--- src/rtl/banco_reg_wb_pkg.sv ---
// Shared constants for the write-back register bank and the destination selector.
package banco_reg_wb_pkg;

    localparam int DATA_W       = 32;
    localparam int ADDR_W       = 5;
    localparam int REG_ZERO     = 0;
    localparam int REG_SP       = 29;
    localparam int REG_RA       = 31;
    localparam int SP_RESET_VAL = 227;
    localparam int TRACE_CNT_W  = 16;

    // A write only reaches the bank when enabled and not aimed at the hard-wired zero register.
    function automatic logic wr_accepted(input logic we, input logic [ADDR_W-1:0] addr);
        return we && (addr != ADDR_W'(REG_ZERO));
    endfunction

endpackage

--- src/rtl/banco_reg_wb_operand_latch.sv ---
// Operand latch (A or B): write-first bypass select in front of an enable register.
module banco_reg_wb_operand_latch
    import banco_reg_wb_pkg::*;
#(
    parameter int WIDTH = 32,
    parameter int AW    = 5
) (
    input  logic             clk,
    input  logic             reset,
    input  logic             load,
    input  logic             wr_en,
    input  logic [AW-1:0]    wr_addr,
    input  logic [WIDTH-1:0] wr_data,
    input  logic [AW-1:0]    rd_addr,
    input  logic [WIDTH-1:0] rd_data,
    output logic [WIDTH-1:0] q
);

    logic [WIDTH-1:0] bypass_s;
    logic [WIDTH-1:0] val_d;
    logic [WIDTH-1:0] val_q;

    // Select in-flight write data when it targets the register being read, so the latch never captures stale data.
    always_comb begin
        bypass_s = rd_data;
        val_d    = val_q;
        if (wr_en && (wr_addr == rd_addr) && (wr_addr != AW'(REG_ZERO))) begin
            bypass_s = wr_data;
        end else begin
            bypass_s = rd_data;
        end
        if (load) begin
            val_d = bypass_s;
        end else begin
            val_d = val_q;
        end
    end

    // Operand register.
    always_ff @(posedge clk or negedge reset) begin
        if (!reset) begin
            val_q <= '0;
        end else begin
            val_q <= val_d;
        end
    end

    assign q = val_q;

endmodule

--- src/rtl/banco_reg_wb.sv ---
// banco_reg_wb: 32x32 MIPS register bank with two combinational read ports and bypassed A/B latches.
// Defining BANCO_REG_TRACE_EN adds LastWrAddr/LastWrData/WrCount write-trace outputs.
module banco_reg_wb
    import banco_reg_wb_pkg::*;
#(
    parameter int DATA_W   = banco_reg_wb_pkg::DATA_W,
    parameter int ADDR_W   = banco_reg_wb_pkg::ADDR_W,
    parameter int NUM_REGS = 32,
    parameter int SP_RESET = SP_RESET_VAL
) (
    input  logic              clk,
    input  logic              reset,
    input  logic              RegWrite,
    input  logic [ADDR_W-1:0] WriteReg,
    input  logic [DATA_W-1:0] WriteData,
    input  logic [ADDR_W-1:0] ReadReg1,
    input  logic [ADDR_W-1:0] ReadReg2,
    input  logic              AWrite,
    input  logic              BWrite,
    output logic [DATA_W-1:0] ReadData1,
    output logic [DATA_W-1:0] ReadData2,
    output logic [DATA_W-1:0] A_out,
    output logic [DATA_W-1:0] B_out
`ifdef BANCO_REG_TRACE_EN
    ,
    output logic [ADDR_W-1:0]      LastWrAddr,
    output logic [DATA_W-1:0]      LastWrData,
    output logic [TRACE_CNT_W-1:0] WrCount
`endif
);

    logic [DATA_W-1:0] regs_d [NUM_REGS];
    logic [DATA_W-1:0] regs_q [NUM_REGS];
    logic              wr_acc_s;

    assign wr_acc_s = wr_accepted(RegWrite, WriteReg);

    // Next-state of the register array; entry zero is pinned to zero.
    always_comb begin
        regs_d = regs_q;
        if (wr_acc_s) begin
            regs_d[WriteReg] = WriteData;
        end else begin
            regs_d = regs_q;
        end
        regs_d[REG_ZERO] = '0;
    end

    // Register array; $sp comes out of reset pointing at the initial stack top.
    always_ff @(posedge clk or negedge reset) begin
        if (!reset) begin
            for (int i = 0; i < NUM_REGS; i++) begin
                regs_q[i] <= (i == REG_SP) ? DATA_W'(SP_RESET) : '0;
            end
        end else begin
            regs_q <= regs_d;
        end
    end

    assign ReadData1 = regs_q[ReadReg1];
    assign ReadData2 = regs_q[ReadReg2];

    banco_reg_wb_operand_latch #(.WIDTH(DATA_W), .AW(ADDR_W)) u_latch_a (
        .clk     (clk),
        .reset   (reset),
        .load    (AWrite),
        .wr_en   (RegWrite),
        .wr_addr (WriteReg),
        .wr_data (WriteData),
        .rd_addr (ReadReg1),
        .rd_data (ReadData1),
        .q       (A_out)
    );

    banco_reg_wb_operand_latch #(.WIDTH(DATA_W), .AW(ADDR_W)) u_latch_b (
        .clk     (clk),
        .reset   (reset),
        .load    (BWrite),
        .wr_en   (RegWrite),
        .wr_addr (WriteReg),
        .wr_data (WriteData),
        .rd_addr (ReadReg2),
        .rd_data (ReadData2),
        .q       (B_out)
    );

`ifdef BANCO_REG_TRACE_EN
    logic [ADDR_W-1:0]      last_addr_d, last_addr_q;
    logic [DATA_W-1:0]      last_data_d, last_data_q;
    logic [TRACE_CNT_W-1:0] wr_cnt_d,    wr_cnt_q;

    // Trace next-state: record each accepted write; the counter wraps naturally.
    always_comb begin
        last_addr_d = last_addr_q;
        last_data_d = last_data_q;
        wr_cnt_d    = wr_cnt_q;
        if (wr_acc_s) begin
            last_addr_d = WriteReg;
            last_data_d = WriteData;
            wr_cnt_d    = wr_cnt_q + TRACE_CNT_W'(1);
        end else begin
            wr_cnt_d    = wr_cnt_q;
        end
    end

    // Trace registers.
    always_ff @(posedge clk or negedge reset) begin
        if (!reset) begin
            last_addr_q <= '0;
            last_data_q <= '0;
            wr_cnt_q    <= '0;
        end else begin
            last_addr_q <= last_addr_d;
            last_data_q <= last_data_d;
            wr_cnt_q    <= wr_cnt_d;
        end
    end

    assign LastWrAddr = last_addr_q;
    assign LastWrData = last_data_q;
    assign WrCount    = wr_cnt_q;
`endif

endmodule

--- config.mk ---
export PLATFORM = ihp-sg13g2
export DESIGN_NAME = banco_reg_wb
export DESIGN_NICKNAME = d
export VERILOG_FILES = /design/src/rtl/banco_reg_wb_pkg.sv /design/src/rtl/banco_reg_wb_operand_latch.sv /design/src/rtl/banco_reg_wb.sv
export SDC_FILE = /design/constraint.sdc
export NUM_CORES = 2
export LEC_CHECK = 0
export BUFFER_PORTS_ARGS = -buffer_cell sg13g2_buf_2
export CAP_MARGIN = 20
export CORE_UTILIZATION = 55
export CTS_BUF_LIST = sg13g2_buf_4 sg13g2_buf_8
export CTS_CLUSTER_SIZE = 7
export DETAILED_ROUTE_END_ITERATION = 10
export GPL_TIMING_DRIVEN = 0
export HOLD_SLACK_MARGIN = 0.06
export PLACE_DENSITY = 0.74
export SYNTH_ARGS = -nofsm -noshare
export SYNTH_HDL_FRONTEND = slang
export SYNTH_HIERARCHICAL = 1
export SYNTH_SLANG_ARGS = --single-unit
--- constraint.sdc ---
create_clock -name clk -period 1.7 [get_ports clk]
set_input_delay 0.255 -clock clk [delete_from_list [all_inputs] [get_ports clk]]
set_output_delay 0.255 -clock clk [all_outputs]
set_load 0.005 [all_outputs]
Yosys cells after proc, flatten, opt, wreduce, memory -nomap -nowiden
Index checks and enable logic that the tools add are counted.
W data, S select, Z words.

storage, ports and cells
  word-level logic and storage cells = 60
  bits of input ports = 52
  register bits after elaboration = 1056
  output and inout port bits = 128

cells by class
  bitwise gates (word level) = 3
  muxes and demuxes = 11
  magnitude comparators = 4
  reduce and logical (&&, ||, !) cells = 7
  equality and inequality tests = 2

operator list
  operator              count
  $bwmux W1024          1
  $bmux W32 S5          2
  $mux W32              7
  $demux W32 S5         1
  $ge A6 B6 Y1 const B  3
  $not A5 Y6            3
  $eq A5 B5 Y1          2
  $logic_and A1 B1 Y1   6
  $lt A6 B1 Y1 const B  1
  $reduce_bool A5 Y1    1

Depth between registers and ports, before layout
  depth after elaboration = 6
  mapped depth = 12

Cells and area by module
The synthesis kept the hierarchy.

modules (own cells, without submodules)
  module                      instances  cells an instance  area each (um^2)
  banco_reg_wb                1          3549               100519.1
  banco_reg_wb_operand_latch  2          271                4246.3

Worst setup path before layout
Ideal clock, no wire load.

  kind = input to register
  start point = in ReadReg2[2]
  end point = reg u_latch_b.val_q[25], in the netlist u_latch_b/q[25]
  stages = 9
  path buffers = 3
  library setup time = 0.127 ns
  setup slack = 0.301 ns
  required time = 1.573 ns
  arrival = 1.272 ns
  cells stage by stage = buf_8 buf_16 buf_8 mux4_1 mux4_1 mux2_1 and2_1 a22oi_1 nand3_1

between the ends
  word-level cells in the longest chain between the ends = 5
  elaborated cells between the ends (all ways) = 8
  classes of those cells = eq/ne: 1; mux: 4; bitwise: 1; reduce/logical: 2

ends and longest elaborated chain
  element                                       line                              RTL
  start, declared                               banco_reg_wb.sv:17                input logic [ADDR_W-1:0] ReadReg2,
  $not A5 Y6 (not written as such)              banco_reg_wb.sv:61                assign ReadData2 = regs_q[ReadReg2];
  $bmux W32 S5                                  banco_reg_wb.sv:61
  $mux W32 (not written as such) (2 in series)  banco_reg_wb.sv:61
  via ReadData2[25]                             banco_reg_wb.sv:21                output logic [DATA_W-1:0] ReadData2,
  $mux W32                                      banco_reg_wb_operand_latch.sv:27  if (wr_en && (wr_addr == rd_addr) && (wr_addr != AW'(REG_ZERO))) begin
  end signal, assigned                          banco_reg_wb_operand_latch.sv:44  val_q <= val_d;
  end, declared                                 banco_reg_wb_operand_latch.sv:21  logic [WIDTH-1:0] val_q;

The timed path passes the listed nets, and every way through them passes these cells. The select of a mux whose other input is x is not followed.
A chain may end at the register's enable or synchronous reset.

Worst setup path in the final report
  start point = in ReadReg2[2]
  end point = out ReadData2[6]

between the ends
  word-level cells in the longest chain between the ends = 4

ends and longest elaborated chain
  element                                       line
  $not A5 Y6 (not written as such)              banco_reg_wb.sv:61
  $bmux W32 S5                                  banco_reg_wb.sv:61
  $mux W32 (not written as such) (2 in series)  banco_reg_wb.sv:61
  end, declared                                 banco_reg_wb.sv:21

Every way passes these cells. The select of a mux whose other input is x is not followed.

==> run summary <==
The flow ran to the end, but the final reports show violations. The final reports fail on max-fanout violations, negative setup slack. STA classifies the critical path startpoint as an input pin. Combinational logic is responsible for between 10% and 20% of the overall power.

Global routing finished with a remaining overflow of 0. The max-capacitance violation count came out at 0. The final weighted congestion of routability-driven global placement came out at between 0.5 and 0.6. The overall routing resource usage is about a fifth. The clock share of power is 22.1%. The worst IR drop on VDD came out at roughly 9.4 mV. The count of unique library cells instantiated by Yosys is 36.

The switching share of total power is approximately 22%. The hold-critical path depth came out at 4. The mean instance size in the synthesized netlist is approximately 27 um^2. The final-report hold violation count is 0. After the first detailed-routing iteration, the DRC count stood at around 6,000. The final-report max-slew violation count came out at 0.

For flop-to-flop paths, the worst setup slack is 110 ps. The number of cells traversed by the worst register-to-register path is 10. The detailed-route vias per instance came out at roughly 8.7. The final HPWL from detailed placement came out at 291,000 um.

The synthesized netlist net count came out at 4,143. STA classifies the critical path endpoint as an output pin. The final hold slack is between 100 and 150 ps. The initial core utilization came out at a little under three fifths.

The startpoint identified for the worst register-to-register timing path is regs_q[159]. The number of vias after detailed routing came out at 47,800. The first detailed-routing pass took 5 iterations.

The terminating pin of the worst hold path is u_latch_b/q[6]. The worst-case headroom to the max-slew limit is between 70% and 80%. The static leakage power is approximately 5400 nW. For the worst setup path, the data required time is about 1400 ps. The final number of setup-violating endpoints is 82.

The number of ports placed on the die boundary came out at 180. In this run the critical register-to-register path is captured at u_latch_b/q[31]. The tap cell count is 0. Data on the critical path arrives at its endpoint at around 1800 ps. The clock skew is between 10 and 15 ps.

The post-route antenna net violation count is 0. The actual slew at the worst max-slew pin is about 510 ps. Setup repair after global routing could not meet its margin everywhere. The total inserted antenna cells came out at 0.

The floorplan step set the die width to slightly below 500 um. Entering global routing, the biggest net connects 17 pins. Counting every sink on the clock net gives about 1,100. The sequential fraction of the synthesis area came out at between 40 and 50%.

Counting the buffers created by CTS gives 200. The clock tree buffer depth came out at 4. The floorplan core area is 197,000 um^2.

The number of antenna violations at the first check in global routing is 1. The number of cells produced by synthesis came out at between 4,000 and 5,000. The path class of the tightest hold or removal check is in -> reg. The buffer type at the clock tree root is sg13g2_buf_8. Leaving out fill and tap cells, the most frequent cell in the layout is sg13g2_mux2_1.

Power spread over the standard cell area amounts to approximately 550 nW/um^2. The area growth from synthesis to layout is 22.2%. The final worst setup slack is -324 ps. Wire segments on Metal4 add up to around 55,000 um in the final route. The total of fill cells in the finished design is 7,616. The detailed-route wire length is between 300,000 and 400,000 um. The setup TNS after final layout is -12,710 ps. The post-route cell area came out at around 130,000 um^2. The maximum clock rate is ~490 MHz. The total design power is 0.0733 W.

The number of rows created at floorplan is ~120. Once placement finished, the instance area stood at 115,000 um^2. The count of synthesis-stage warnings from yosys is 5. After layout, the minimum clock period comes to between 2000 and 2500 ps. After detailed routing, no signal wire sits above Metal5.

In the finished design, the share of the clock period the worst path needs comes to 119%. The fraction of final layout cells sized beyond drive strength 1 came out at between 20% and 30%. The maximum fanout count along the critical path is 8. The kind of critical path is in -> out. The post-synthesis instance area is between 100,000 and 150,000 um^2. The TritonCTS clock tree is done. The global-route wire length before repair came out at roughly 490,000 um.

The height of the chip came out at about 480 um. For this run, the leading register cell type out of synthesis is sg13g2_dfrbpq_1. The net switching power of the design is between 0.015 and 0.02 W. In the layout the commonest cells are sg13g2_mux2_1, sg13g2_dfrbpq_1, sg13g2_buf_1.

The startpoint identified for the worst hold timing path is WriteData[6]. The internal power contribution is between 0.05 and 0.06 W. The number of nets in the finished design is 5,510. After clock tree synthesis, the clock-pin slew on the worst setup and hold paths is around 30 ps. The total DRC errors in the routed layout came out at 0. The Metal3 layer wire length in the routed design is 167,000 um. Clock latency on the worst-skew pair, taken at its later pin, is between 400 and 500 ps. The final design utilization is between 60% and 70%. The via count of the first global-routing pass was 45,200.

The Metal2 routed wirelength after detailed routing is around 160,000 um. Synthesis inferred about 1,100 register bits. The average detailed-routed wire length per instance came out at approximately 70 um.

The clock tree synthesis step divided the H-tree into 5 levels. The area of the die came out at between 200,000 and 250,000 um^2. The relative contribution of sequential cells to total power came out at about three fifths.

The max-fanout violation count is 1. The number of I/O port buffers came out at 177.
==> registers in the layout, summed over array words and instances, names as in the netlist <==
signal / flops
u_latch_b/q: 32
u_latch_a/q: 32
regs_q: 992
==> cell families after synthesis <==
| family | count (synthesis) | synth area share, % |
|---|---|---|
| buffers and inverters | 547 | 8.56 |
| XOR/XNOR | 8 | 0.107 |
| flip-flops | 1056 | 47.5 |
| multiplexers | 1648 | 36.6 |
| AND/OR/NAND/NOR | 497 | 4.10 |
| AO/OA/AOI/OAI | 335 | 3.19 |
==> final cells by class <==
cell class	count	area (um^2)	area share, %
clock buffers	209	4930	3.70
flip-flops and latches	1056	51800	38.9
plain buffers	506	10600	7.96
inverters	26	160	0.120
multi-input cells	2488	48300	36.3
repair buffers	1180	17300	13.0
clock inverters	1	5.44	0.00409
==> layer usage <==
layer | track usage [%] | vias up
Metal3 | 32.5 | 3857
Metal2 | 43.5 | 23900
Metal1 | - | 19800
Metal4 | 6.95 | 257
Metal5 | 0.475 | -
==> per-stage QoR <==
step	instances	setup WS, ps
after detailed placement	4867	-2820
after floorplan	4091	301
final	5466	-324
after global placement	4268	-12210
after global routing	5466	-339
after CTS	5355	-383
==> Yosys cell counts (4+ instances only) <==
cell type        count  area, um^2
sg13g2_nand3_1      74         671
sg13g2_a21oi_1      22         200
sg13g2_buf_2        26         236
sg13g2_nor2_1       34         247
sg13g2_and3_1        5        63.5
sg13g2_buf_8       219        5170
sg13g2_a22oi_1     173        1880
sg13g2_mux2_1     1148       20800
sg13g2_dfrbpq_1   1056       51700
sg13g2_or2_1         4        36.3
sg13g2_nor2b_2       4        50.8
sg13g2_nand2_2       4        43.5
sg13g2_buf_16       27        1220
sg13g2_nor2_2       12         131
sg13g2_nor2b_1      15         136
sg13g2_buf_1       145        1050
sg13g2_and2_1      132        1200
sg13g2_nand4_1      66         719
sg13g2_nand2_1     122         885
sg13g2_xnor2_1       8         116
sg13g2_mux4_1      500       19100
sg13g2_a221oi_1     20         290
sg13g2_buf_4       102        1480
sg13g2_o21ai_1     116        1050
sg13g2_nand2b_1     12         109
sg13g2_inv_1        23         125
==> power groups by stage <==
stage | sequential, W | clock (W) | combinational [W]
final | 0.0427 | 0.0162 | 0.0144
after global routing | 0.0430 | 0.0167 | 0.0148
after CTS | 0.0424 | 0.0157 | 0.0134
after detailed placement | 0.0427 | 0 | 0.0120
after global placement | 0.0443 | 0 | 0.0112
after floorplan | 0.0418 | 0 | 0.00780
==> critical path: stages <==
cell and delay (ps):
sg13g2_buf_16 60, sg13g2_buf_16 80, sg13g2_buf_8 90, sg13g2_buf_16 100, sg13g2_buf_8 100, sg13g2_buf_16 100, sg13g2_mux4_1 250, sg13g2_o21ai_1 300
sg13g2_a221oi_1 180, sg13g2_buf_2 150, sg13g2_buf_2 90
==> worst max-delay path by stage <==
| stage | startpoint | end | slack, ps | cells past startpoint |
|---|---|---|---|---|
| after global routing | ReadReg1[2] | ReadData1[6] | -340 | 13 |
| final | ReadReg2[2] | ReadData2[6] | -320 | 11 |
| after floorplan | ReadReg2[2] | u_latch_b/q[25] | 300 | 9 |
| after global placement | reset | regs_q[826] | -12210 | 1 |
| after detailed placement | ReadReg1[1] | u_latch_a/q[0] | -2820 | 16 |
| after CTS | ReadReg1[1] | ReadData1[0] | -380 | 13 |
==> repair_timing <==
item,4_1_cts,5_1_grt
hold buffers,33,2
setup endpoints to repair,162,72
setup buffers,261,155
hold endpoints to repair,54,2
cloned,0,0
gates resized for setup,850,242
pin swaps,77,88
Note: power is estimated with default switching activity, not from simulation.
